File: src/rtl/crc32_fcs_inserter.sv
// rtl/crc32_fcs_inserter.sv - streaming CRC-32 FCS appender with one-stage output register
// crc32_d8 is the MSB-first byte-wide CRC-32 step (poly 0x04C11DB7); data[7] is shifted in first.

module crc32_d8 (
    input  logic [31:0] crc,
    input  logic [7:0]  data,
    output logic [31:0] crc_next
);
    always_comb begin
        crc_next = crc;
        for (int i = 7; i >= 0; i--) begin
            if (crc_next[31] ^ data[i]) begin
                crc_next = {crc_next[30:0], 1'b0} ^ 32'h04C1_1DB7;
            end else begin
                crc_next = {crc_next[30:0], 1'b0};
            end
        end
    end
endmodule

module crc32_fcs_inserter #(
    parameter logic [31:0] CRC_INIT   = 32'hFFFF_FFFF,
    parameter logic [31:0] CRC_XOROUT = 32'hFFFF_FFFF
) (
    input  logic        clk,
    input  logic        rst_n,
    input  logic [7:0]  s_data,
    input  logic        s_valid,
    output logic        s_ready,
    input  logic        s_last,
    output logic [7:0]  m_data,
    output logic        m_valid,
    input  logic        m_ready,
    output logic        m_last,
    output logic [15:0] frame_cnt
);
    typedef enum logic [2:0] {PAYLOAD, FCS0, FCS1, FCS2, FCS3} state_t;

    state_t      state_q, state_d;
    logic [31:0] crc_q;
    logic [31:0] crc_next;
    logic [31:0] fcs;
    logic [7:0]  data_rev;
    logic        slot_free;
    logic        accept;
    logic        fcs_load;
    logic        fcs_last;
    logic [7:0]  fcs_byte;

    // Payload LSB enters the MSB-first engine first, giving the reflected Ethernet CRC.
    always_comb begin
        for (int i = 0; i < 8; i++) begin
            data_rev[7-i] = s_data[i];
        end
        for (int i = 0; i < 32; i++) begin
            fcs[31-i] = crc_q[i] ^ CRC_XOROUT[31-i];
        end
    end

    crc32_d8 u_crc (
        .crc      (crc_q),
        .data     (data_rev),
        .crc_next (crc_next)
    );

    assign slot_free = !m_valid || m_ready;
    assign s_ready   = rst_n && (state_q == PAYLOAD) && slot_free;
    assign accept    = s_valid && s_ready;

    always_comb begin
        state_d  = state_q;
        fcs_load = 1'b0;
        fcs_last = 1'b0;
        fcs_byte = 8'h00;
        case (state_q)
            PAYLOAD: begin
                if (accept && s_last) state_d = FCS0;
            end
            FCS0: begin
                fcs_byte = fcs[7:0];
                if (slot_free) begin
                    fcs_load = 1'b1;
                    state_d  = FCS1;
                end
            end
            FCS1: begin
                fcs_byte = fcs[15:8];
                if (slot_free) begin
                    fcs_load = 1'b1;
                    state_d  = FCS2;
                end
            end
            FCS2: begin
                fcs_byte = fcs[23:16];
                if (slot_free) begin
                    fcs_load = 1'b1;
                    state_d  = FCS3;
                end
            end
            FCS3: begin
                fcs_byte = fcs[31:24];
                fcs_last = 1'b1;
                if (slot_free) begin
                    fcs_load = 1'b1;
                    state_d  = PAYLOAD;
                end
            end
            default: state_d = PAYLOAD;
        endcase
    end

    always_ff @(posedge clk or negedge rst_n) begin
        if (!rst_n) begin
            state_q <= PAYLOAD;
        end else begin
            state_q <= state_d;
        end
    end

    always_ff @(posedge clk or negedge rst_n) begin
        if (!rst_n) begin
            m_data    <= 8'h00;
            m_valid   <= 1'b0;
            m_last    <= 1'b0;
            crc_q     <= CRC_INIT;
            frame_cnt <= 16'h0000;
        end else begin
            if (m_valid && m_ready && m_last) begin
                frame_cnt <= frame_cnt + 16'd1;
            end
            if (accept) begin
                m_data  <= s_data;
                m_last  <= 1'b0;
                m_valid <= 1'b1;
                crc_q   <= crc_next;
            end else if (fcs_load) begin
                m_data  <= fcs_byte;
                m_last  <= fcs_last;
                m_valid <= 1'b1;
                if (fcs_last) crc_q <= CRC_INIT;
            end else if (m_ready) begin
                m_valid <= 1'b0;
            end
        end
    end
endmodule

File: config.mk
export PLATFORM = asap7
export DESIGN_NAME = crc32_fcs_inserter
export DESIGN_NICKNAME = d
export VERILOG_FILES = /design/src/rtl/crc32_fcs_inserter.sv
export SDC_FILE = /design/constraint.sdc
export NUM_CORES = 1
export LEC_CHECK = 0
export ABC_AREA = 1
export BUFFER_PORTS_ARGS = -buffer_cell BUFx3_ASAP7_75t_R
export CAP_MARGIN = 20
export CORE_MARGIN = 3
export CORE_UTILIZATION = 25
export CORNER = BC
export DETAILED_ROUTE_END_ITERATION = 12
export GPL_ROUTABILITY_DRIVEN = 1
export HOLD_SLACK_MARGIN = 10.0
export PLACE_DENSITY = 0.41
export SYNTH_ARGS = -nofsm -noshare
export SYNTH_HDL_FRONTEND = slang
export SYNTH_HIERARCHICAL = 1
export SYNTH_MINIMUM_KEEP_SIZE = 0
export SYNTH_SLANG_ARGS = --single-unit
File: constraint.sdc
# times in ps, capacitances in fF
create_clock -name clk -period 480 [get_ports clk]
set_input_delay 72 -clock clk [delete_from_list [all_inputs] [get_ports clk]]
set_output_delay 72 -clock clk [all_outputs]
set_load 1 [all_outputs]
==> results by group, run 1 <==
Die
  • Core Box Area: 250 sq um
  • Die span in y: 22.0 microns
  • Core Rows: 58
  • Die area: 486 sq um
  • Io pins: 40
  • Die X: 22.0 microns
  • Starting density of the core: 25.7%

Synth
  • Largest family of logic cells by synthesized area: compound AO/OA/AOI/OAI gates
  • Mapped Area: 64.4 sq um
  • Top FF cell, synth: DFFASRHQNx1
  • Seq/Total Area, Yosys: 35.9%
  • Post-synth top cells: INVx1, XOR2x2, DFFASRHQNx1, AOI22x1, NAND2x1
  • Complex-gate fraction of the synthesized area: 19.8%
  • Post-synth ARST share: 100%
  • Simple logic cell fraction of the synthesized area: 16.1%
  • Adder-Cell Fraction of Synth Area: 0%
  • Area share of the largest cell type after synthesis: 35.9%
  • Yosys cell types: 29
  • Top cell type by total area after synthesis: DFFASRHQNx1
  • Top-count cell post-synth: INVx1
  • Syn. warnings: 33
  • Post-synthesis xor/xnor area fraction: 18.0%
  • Mapped Cells: 467
  • Main area contributors after synthesis: DFFASRHQNx1, XOR2x2, AOI22x1
  • Yosys reg bits: 61
  • Synthesized area per cell: 0.138 sq um

Routing
  • Via/cell ratio: 5.92
  • Final WL: 1470 microns
  • Vias: 4073
  • Post-route ant nets: 0
  • WL per Instance: 2.13 microns
  • Starting DRT DRC Count: 30
  • DR pass1 iterations: 3
  • DRC viols: 0

Power
  • Pwr Total: 1.73 mW
  • Leakage: 42.3 nW
  • Maximum vdd drop: 0.00434 V
  • Power per Cell Area: 23200 mW/mm^2

Status
  • Outcome: finished, final reports clean

Setup path
  • Kind of cell adding the most delay to the critical path: simple AND/OR/NAND/NOR gates
  • WS Path Type: flop to flop
  • Data required time of the critical path: 513 ps
  • CP peak stage delay: 60 ps
  • Crit path cell chain: INVx3 -> AND3x1 -> AND2x2 -> NOR2x1 -> BUFx3 -> AOI22x1
  • CP Buf/Inv Count: 2
  • CP max FO: 18
  • Slowest-stage cell, CP: AND3x1
  • CP endpoint kind: flop
  • Critical Path Start Type: flop
  • Crit path DAT: 343 ps

Timing
  • Final period utilization: 64.6%
  • Setup violators final: 0
  • Peak Freq: 3230 MHz
  • RSZ-0062 raised after global routing: no
  • Hold_ws: 25.6 ps
  • Final setup margin: 170 ps
  • Worst-Margin Slew: 149 ps
  • Max-slew violations: 0
  • Clk_skew: 4.40 ps
  • Tmin final: 310 ps
  • Final hold violations: 0
  • Setup TNS Final: 0 ps
  • Max_slew headroom: 53.4%

Clock network
  • CTS Sinks: 61
  • Bufs on Longest Clock Path: 2
  • Cts bufs inserted: 9
  • Clk root buf: BUFx4
  • Post-CTS resize count: 0
  • Post-CTS Setup Bufs: 0
  • CTS H-tree lvls: 3
  • CTS tree: built
  • CTS Hold Bufs: 0
  • Clock-pin slew on the worst setup and hold paths: 17 ps
  • Worst-Skew Late Latency: 48 ps

Global route
  • All-Layer GR Usage: 3.67%
  • Vias in the first global route: 3700
  • Largest net degree at the start of global routing: 43
  • First-pass GRT wire length: 2200 microns
  • Total grt overflow: 0

Cells and area
  • Area grow syn2layout: 16.1%
  • Share of layout cells above drive strength 1: 26.6%
  • Antenna Cells: 0
  • Final nets: 580

Place
  • Port Buffer Count: 39
  • RePlAce Congestion: 0.516
  • HPWL after detailed placement: 1110 microns
  • Post-place setup slack: 178 ps

Flow run
  • Max Cap Viol: 0

Hold path
  • Min-Delay Path Class: input port to asynchronous set/reset pin
==> cells in the final DEF, fill, tap and decap left out, drive strengths merged <==
master     synthesis  routed
AND3              17      17
AO21               5       5
TIEHI              1      61
XNOR2              3       3
BUF               13      56
DFFASRHQN         61      61
OAI21             19      19
NOR3               6       6
AOI21             20      20
XOR2              69      69
AND2               4       4
INV              115     117
NOR2              27      27
OA21               5       5
AOI22             48      48
NAND3              4       4
AO31               1       1
OR2                1       1
NAND2             48      48
==> layout make-up <==
class / instances / area (sq um)
Clock inverter: 2 / 0.160
Inverter: 115 / 5.25
Fill cell: 1159 / 176
Sequential cell: 61 / 23.1
Timing Repair Buffer: 42 / 3.67
Tie cell: 61 / 2.67
Clock buffer: 14 / 1.75
Multi-Input combinational cell: 277 / 34.7
Tap cell: 116 / 3.38
==> final timing paths <==
path	startpoint	end	slack [ps]	cells after the start
max	state_q[2]$_DFFE_PN0P_	crc_q[6]$_DFFE_PN1P_	170	6
min	rst_n	frame_cnt[15]$_DFFE_PN0P_	26	1
max reg2reg	state_q[2]$_DFFE_PN0P_	crc_q[6]$_DFFE_PN1P_	170	6
min reg2reg	frame_cnt[6]$_DFFE_PN0P_	frame_cnt[6]$_DFFE_PN0P_	40	1
max in group asynchronous	rst_n	crc_q[26]$_DFFE_PN1P_	326	2
min in group clk	frame_cnt[6]$_DFFE_PN0P_	frame_cnt[6]$_DFFE_PN0P_	40	1
==> stage by stage <==
stage	utilization [%]	instance area, sq um	cells
CTS	29.8	74.7	688
floorplan	-	67.0	527
global route	29.8	74.7	688
finish	29.8	74.7	688
detailed placement	29.1	72.8	672
global placement	29.1	72.8	672
==> kinds of logic after synthesis <==
family / Yosys count
AOI/OAI and AO/OA: 98
xor gates and xnor gates: 72
buffers and inverters: 128
DFF: 61
other: 1
and+or+nand+nor: 107
==> report_power, final <==
group / leakage [nW] / switching (mW) / internal (mW)
logic: 33.6 / 0.637 / 0.579
registers: 7.18 / 0.0813 / 0.267
clock network: 1.53 / 0.0741 / 0.0913
==> registers in the layout (all words and copies together) (netlist names) <==
register,count
m_data,8
state_q,3
crc_q,32
m_valid,1
m_last,1
frame_cnt,16
==> routing by layer <==
layer / up-vias / wire length (microns) / track usage (%)
M3: 124 / 684 / 6.94
M4: 21 / 90 / 1.21
M7: - / 0 / 0
M1: 1587 / - / -
M2: 2341 / 654 / 8.73
M5: 0 / 37 / 0.978
M6: 0 / 0 / 0
(Power assumes the default switching activity.)
==> run 2: changes to the inputs <==
--- a/config.mk
+++ b/config.mk
@@ -14,7 +14,7 @@
 export DETAILED_ROUTE_END_ITERATION = 12
 export GPL_ROUTABILITY_DRIVEN = 1
 export HOLD_SLACK_MARGIN = 10.0
-export PLACE_DENSITY = 0.41
+export PLACE_DENSITY = 0.42
 export SYNTH_ARGS = -nofsm -noshare
 export SYNTH_HDL_FRONTEND = slang
 export SYNTH_HIERARCHICAL = 1
==> constraint.sdc (replaced) <==
# times in ps, capacitances in fF
create_clock -name clk -period 277 [get_ports clk]
set_input_delay 41.55 -clock clk [delete_from_list [all_inputs] [get_ports clk]]
set_output_delay 41.55 -clock clk [all_outputs]
set_load 1 [all_outputs]
==> results by group, run 2 (synthesis results as in run 1) <==
Status
  • Outcome: finished, final reports clean

Global route
  • Total grt overflow: 0 (unchanged)
  • First-pass GRT wire length: 2190 microns (-0.77%)
  • Largest net degree at the start of global routing: 62 (+44%)
  • All-Layer GR Usage: 3.64% (-0.033 points)
  • Vias in the first global route: 3813 (+3.1%)

Setup path
  • Critical Path Start Type: flop
  • WS Path Type: flop to flop
  • Crit path DAT: 276 ps (-66 ps)
  • CP endpoint kind: flop
  • Data required time of the critical path: 309 ps (-203 ps)
  • CP max FO: 7 (-11)

Place
  • Port Buffer Count: 39 (unchanged)
  • HPWL after detailed placement: 1090 microns (-2.2%)
  • RePlAce Congestion: 0.526 (+1.9%)
  • Placed instance count: 673 (+0.15%)

Timing
  • Max_slew headroom: 60.8% (+7.4 points)
  • Setup TNS Final: 0 ps (unchanged)
  • Setup violators final: 0 (unchanged)
  • RSZ-0062 raised after global routing: no
  • Tmin final: 244 ps (-65.9 ps)
  • Final period utilization: 88.1% (+24 points)
  • Final hold violations: 0 (unchanged)
  • Max-slew violations: 0 (unchanged)
  • Clk_skew: 2.57 ps (-1.83 ps)
  • Hold_ws: 16.7 ps (-8.94 ps)
  • Worst-Margin Slew: 126 ps (-23.6 ps)
  • Peak Freq: 4100 MHz (+27%)

Routing
  • DRC viols: 0 (unchanged)
  • Via/cell ratio: 5.82 (-1.7%)
  • WL per Instance: 2.06 microns (-3.3%)
  • Final WL: 1420 microns (-3.0%)
  • Starting DRT DRC Count: 50 (+67%)
  • DR pass1 iterations: 3 (unchanged)
  • Vias: 4015 (-1.4%)
  • Post-route ant nets: 0 (unchanged)

Clock network
  • Cts bufs inserted: 9 (unchanged)
  • CTS tree: built
  • Worst-Skew Late Latency: 47 ps (about the same)
  • CTS Hold Bufs: 0 (unchanged)
  • Bufs on Longest Clock Path: 2 (unchanged)
  • CTS Sinks: 61 (unchanged)
  • Clock-pin slew on the worst setup and hold paths: 15 ps (-2 ps)
  • CTS H-tree lvls: 3 (unchanged)
  • Post-CTS Setup Bufs: 0 (unchanged)
  • Post-CTS resize count: 0 (unchanged)
  • Clk root buf: BUFx4

Cells and area
  • Reg with most FFs: crc_q
  • Most common cell after layout, fill and taps aside: INVx1
  • Final nets: 582 (+0.34%)
  • Biggest regs: crc_q: 32 flops, frame_cnt: 16 flops, m_data: 8 flops
  • Area grow syn2layout: 16.6%
  • Max FFs per register: 32 (unchanged)
  • Antenna Cells: 0 (unchanged)
  • Post-Layout Cell Count: 690 (+0.29%)
  • Most frequent cells in the layout: INVx1, XOR2x2, DFFASRHQNx1, TIEHIx1, AOI22x1
  • Share of layout cells above drive strength 1: 26.8% (+0.26 points)

Die
  • Die area: 486 sq um (unchanged)
  • Die span in y: 22.0 microns (unchanged)
  • Core Rows: 58 (unchanged)
  • Die X: 22.0 microns (unchanged)
  • Io pins: 40 (unchanged)
  • Core Box Area: 250 sq um (unchanged)
  • Starting density of the core: 25.7% (unchanged)

Power
  • Pwr Total: 3.00 mW (+73%)
  • Clock share of power: 9.8% (+0.2 points)
  • Switching power: 1.37 mW (+72%)
  • Leakage: 42.7 nW (+0.93%)
  • Internal: 1.63 mW (+74%)
  • Combinational share of power: 70.2% (about the same)
  • Seq pwr share: 20.0% (about the same)
  • Sw frac: 45.5% (-0.27 points)
  • Maximum vdd drop: 0.00779 V (+80%)
  • Power per Cell Area: 40000 mW/mm^2 (+73%)

Hold path
  • Min-Delay Path Class: input port to flop

Flow run
  • Max Cap Viol: 0 (unchanged)
run 2: worst paths after layout:
kind / start / end / slack, ps / cells after the start
worst max-delay path: crc_q[31]$_DFFE_PN1P_ / crc_q[11]$_DFFE_PN1P_ / 33 / 9
worst min-delay path: s_data[5] / m_data[5]$_DFFE_PN0P_ / 17 / 4
worst max register to register: crc_q[31]$_DFFE_PN1P_ / crc_q[11]$_DFFE_PN1P_ / 33 / 9
worst min register to register: frame_cnt[6]$_DFFE_PN0P_ / frame_cnt[6]$_DFFE_PN0P_ / 39 / 1
max in group asynchronous: rst_n / crc_q[26]$_DFFE_PN1P_ / 186 / 3
min in group asynchronous: rst_n / frame_cnt[1]$_DFFE_PN0P_ / 20 / 3
run 2: critical path, stage by stage, from the launching register on:
cell	delay (ps)
DFFASRHQNx1	51
INVx1	16
XOR2x2	37
XOR2x2	38
XOR2x2	34
INVx3	10
OAI21x1	11
NAND2x2	10
INVx1	7
AOI22x1	10
run 2: power by group through the flow:
| stage | Clock [mW] | Combinational, mW | Sequential [mW] |
|---|---|---|---|
| global route | 0.312 | 2.22 | 0.610 |
| global placement | 0 | 2.13 | 0.611 |
| CTS | 0.302 | 2.13 | 0.602 |
| finish | 0.293 | 2.11 | 0.601 |
| detailed placement | 0 | 2.13 | 0.612 |
| floorplan | 0 | 1.92 | 0.588 |
run 2: per-stage QoR:
step	utilization (%)	worst slack (ps)	instance area [sq um]
5_1_grt	30.0	26.1	75.0
4_1_cts	29.9	33.4	75.0
2_1_floorplan	-	47.6	67.0
3_5_place_dp	29.2	36.0	73.0
6_report	30.0	32.9	75.0
3_3_place_gp	29.2	37.3	73.0
run 2: area by class of cell:
cell class | count | area, sq um
multi-input cells | 277 | 34.7
clock inverters | 2 | 0.146
well taps | 116 | 3.38
clock buffers | 14 | 1.81
fillers | 1176 | 175
tie cells | 61 | 2.67
repair buffers | 44 | 3.95
flip-flops and latches | 61 | 23.1
inverters | 115 | 5.25
run 2: routing by layer:
metal / track usage [%] / up-vias / routed length (microns)
M3: 6.93 / 111 / 657
M7: 0 / - / 0
M6: 0 / 0 / 0
M2: 8.48 / 2285 / 647
M4: 1.38 / 27 / 79
M1: - / 1592 / -
M5: 0.913 / 0 / 38
==> run 3: changes to the inputs <==
--- a/config.mk
+++ b/config.mk
@@ -8,6 +8,7 @@
 export ABC_AREA = 1
 export BUFFER_PORTS_ARGS = -buffer_cell BUFx3_ASAP7_75t_R
 export CAP_MARGIN = 20
+export CORE_ASPECT_RATIO = 1.4
 export CORE_MARGIN = 3
 export CORE_UTILIZATION = 25
 export CORNER = BC
==> results by group, run 3 (synthesis results as in run 1) <==
Clock network
  • Bufs on Longest Clock Path: 2 (unchanged)
  • Post-CTS Setup Bufs: 0 (unchanged)
  • CTS H-tree lvls: 3 (unchanged)
  • Worst-Skew Late Latency: 47 ps (about the same)
  • Clock-pin slew on the worst setup and hold paths: 16 ps (about the same)
  • CTS Sinks: 61 (unchanged)
  • CTS tree: built
  • Clk root buf: BUFx4
  • Cts bufs inserted: 9 (unchanged)

Routing
  • Post-route ant nets: 0 (unchanged)
  • Via/cell ratio: 5.79 (-0.50%)
  • WL M2: 580 microns (-10%)
  • WL per Instance: 2.09 microns (+1.1%)
  • Starting DRT DRC Count: 58 (+16%)
  • Vias: 4128 (+2.8%)
  • Wire length on M3: 774 microns (+18%)
  • M4 wire length: 96 microns (+22%)
  • Final WL: 1490 microns (+4.5%)
  • DRC viols: 0 (unchanged)
  • DR pass1 iterations: 2 (-1)

Die
  • Core Rows: 69 (+19%)
  • Die area: 489 sq um (+0.56%)
  • Die span in y: 25.0 microns (+13%)
  • Io pins: 40 (unchanged)
  • Core Box Area: 252 sq um (+0.48%)
  • Starting density of the core: 25.6% (-0.12 points)
  • Die X: 19.6 microns (-11%)

Timing
  • Final hold violations: 0 (unchanged)
  • Setup TNS Final: 0 ps (unchanged)
  • Clk_skew: 2.80 ps (+0.228 ps)
  • RSZ-0062 raised after global routing: no
  • Final period utilization: 89.6% (+1.5 points)
  • Max-slew violations: 0 (unchanged)
  • Tmin final: 248 ps (+4.04 ps)
  • Peak Freq: 4030 MHz (-1.6%)
  • Hold_ws: 14.5 ps (-2.14 ps)
  • Worst-Margin Slew: 129 ps (+3.37 ps)
  • Setup violators final: 0 (unchanged)
  • Final setup margin: 28.9 ps (-4.04 ps)
  • Max_slew headroom: 59.7% (-1.1 points)

Cells and area
  • Most common cell after layout, fill and taps aside: INVx1
  • Share of layout cells above drive strength 1: 27.0% (+0.13 points)
  • Reg with most FFs: crc_q
  • Biggest regs: crc_q: 32 flops, frame_cnt: 16 flops, m_data: 8 flops
  • Final nets: 583 (+0.17%)
  • Max FFs per register: 32 (unchanged)
  • Most frequent cells in the layout: INVx1, XOR2x2, DFFASRHQNx1, TIEHIx1, AOI22x1
  • Antenna Cells: 0 (unchanged)
  • # fillers: 1187 (+0.94%)
  • Area grow syn2layout: 18.0%

Setup path
  • CP max FO: 7 (unchanged)
  • Data required time of the critical path: 310 ps (about the same)
  • Critical Path Start Type: flop
  • CP endpoint kind: flop
  • WS Path Type: flop to flop
  • Crit path DAT: 281 ps (+5 ps)

Global route
  • All-Layer GR Usage: 3.75% (+0.11 points)
  • First-pass GRT wire length: 2260 microns (+3.4%)
  • Vias in the first global route: 3900 (+2.3%)
  • Total grt overflow: 0 (unchanged)
  • Largest net degree at the start of global routing: 62 (unchanged)

Power
  • Pwr Total: 3.05 mW (+1.7%)
  • Leakage: 43.0 nW (+0.81%)
  • Maximum vdd drop: 0.00721 V (-7.5%)
  • Power per Cell Area: 40200 mW/mm^2 (+0.43%)

Status
  • Outcome: finished, final reports clean

Flow run
  • Max Cap Viol: 0 (unchanged)

Place
  • Port Buffer Count: 39 (unchanged)
  • HPWL after detailed placement: 1140 microns (+5.2%)
  • Post-place setup slack: 33.3 ps (-2.68 ps)
  • RePlAce Congestion: 0.534 (+1.6%)

Hold path
  • Min-Delay Path Class: input port to asynchronous set/reset pin
run 3: changes by cell type in the layout (fill, tap and decap cells not counted), sizes merged:
cell  change
BUF       +2
INV       -1
run 3: report_power, final:
part	internal, mW	total, mW	switching (mW)	leakage, nW
combinational	1.01	2.13	1.12	34.0
sequential	0.463	0.601	0.138	7.18
clock	0.196	0.325	0.128	1.84
total	1.67	3.05	1.39	43.0
run 3: layout make-up:
class | instances | area, sq um | share of cell area, %
Clock buffer | 15 | 2.10 | 2.76
Clock inverter | 1 | 0.0729 | 0.0960
Inverter | 115 | 5.25 | 6.91
Multi-Input combinational cell | 277 | 34.7 | 45.7
Sequential cell | 61 | 23.1 | 30.4
Tap cell | 138 | 4.02 | 5.30
Tie cell | 61 | 2.67 | 3.51
Timing Repair Buffer | 45 | 4.04 | 5.32
run 3: repair_timing:
item	CTS	global route
endpoints found under the hold margin	0	2
hold buffers	0	1
resized for setup	0	0
run 3: layer usage:
layer | track usage, % | up-vias | share of wire [%]
M1 | - | 1593 | -
M2 | 7.79 | 2364 | 39
M3 | 7.94 | 138 | 52
M4 | 1.31 | 33 | 6.5
M5 | 1.05 | 0 | 2.4
M6 | 0 | 0 | 0
M7 | 0 | - | 0
run 3: final timing paths:
kind / startpoint / endpoint / slack [ps] / depth (start not counted)
worst max-delay path: crc_q[31]$_DFFE_PN1P_ / crc_q[8]$_DFFE_PN1P_ / 29 / 9
worst min-delay path: rst_n / frame_cnt[14]$_DFFE_PN0P_ / 15 / 3
worst max register to register: crc_q[31]$_DFFE_PN1P_ / crc_q[8]$_DFFE_PN1P_ / 29 / 9
worst min register to register: frame_cnt[14]$_DFFE_PN0P_ / frame_cnt[14]$_DFFE_PN0P_ / 39 / 1
max in group asynchronous: rst_n / crc_q[7]$_DFFE_PN1P_ / 189 / 3
min in group clk: s_data[6] / m_data[6]$_DFFE_PN0P_ / 15 / 4
run 3: metrics by stage:
stage | util (%) | cell area, sq um | std cells
floorplan | - | 67.0 | 527
global placement | 29.3 | 73.7 | 696
detailed placement | 29.3 | 73.7 | 696
CTS | 30.2 | 75.9 | 712
global route | 30.2 | 76.0 | 713
finish | 30.2 | 76.0 | 713
run 3: critical path, cell delays in order, from the launching register on:
cell,delay (ps)
DFFASRHQNx1,52
INVx1,16
XOR2x2,37
XOR2x2,39
XOR2x2,35
INVx3,11
OAI21x1,12
NAND2x2,10
INVx1,7
AOI22x1,10
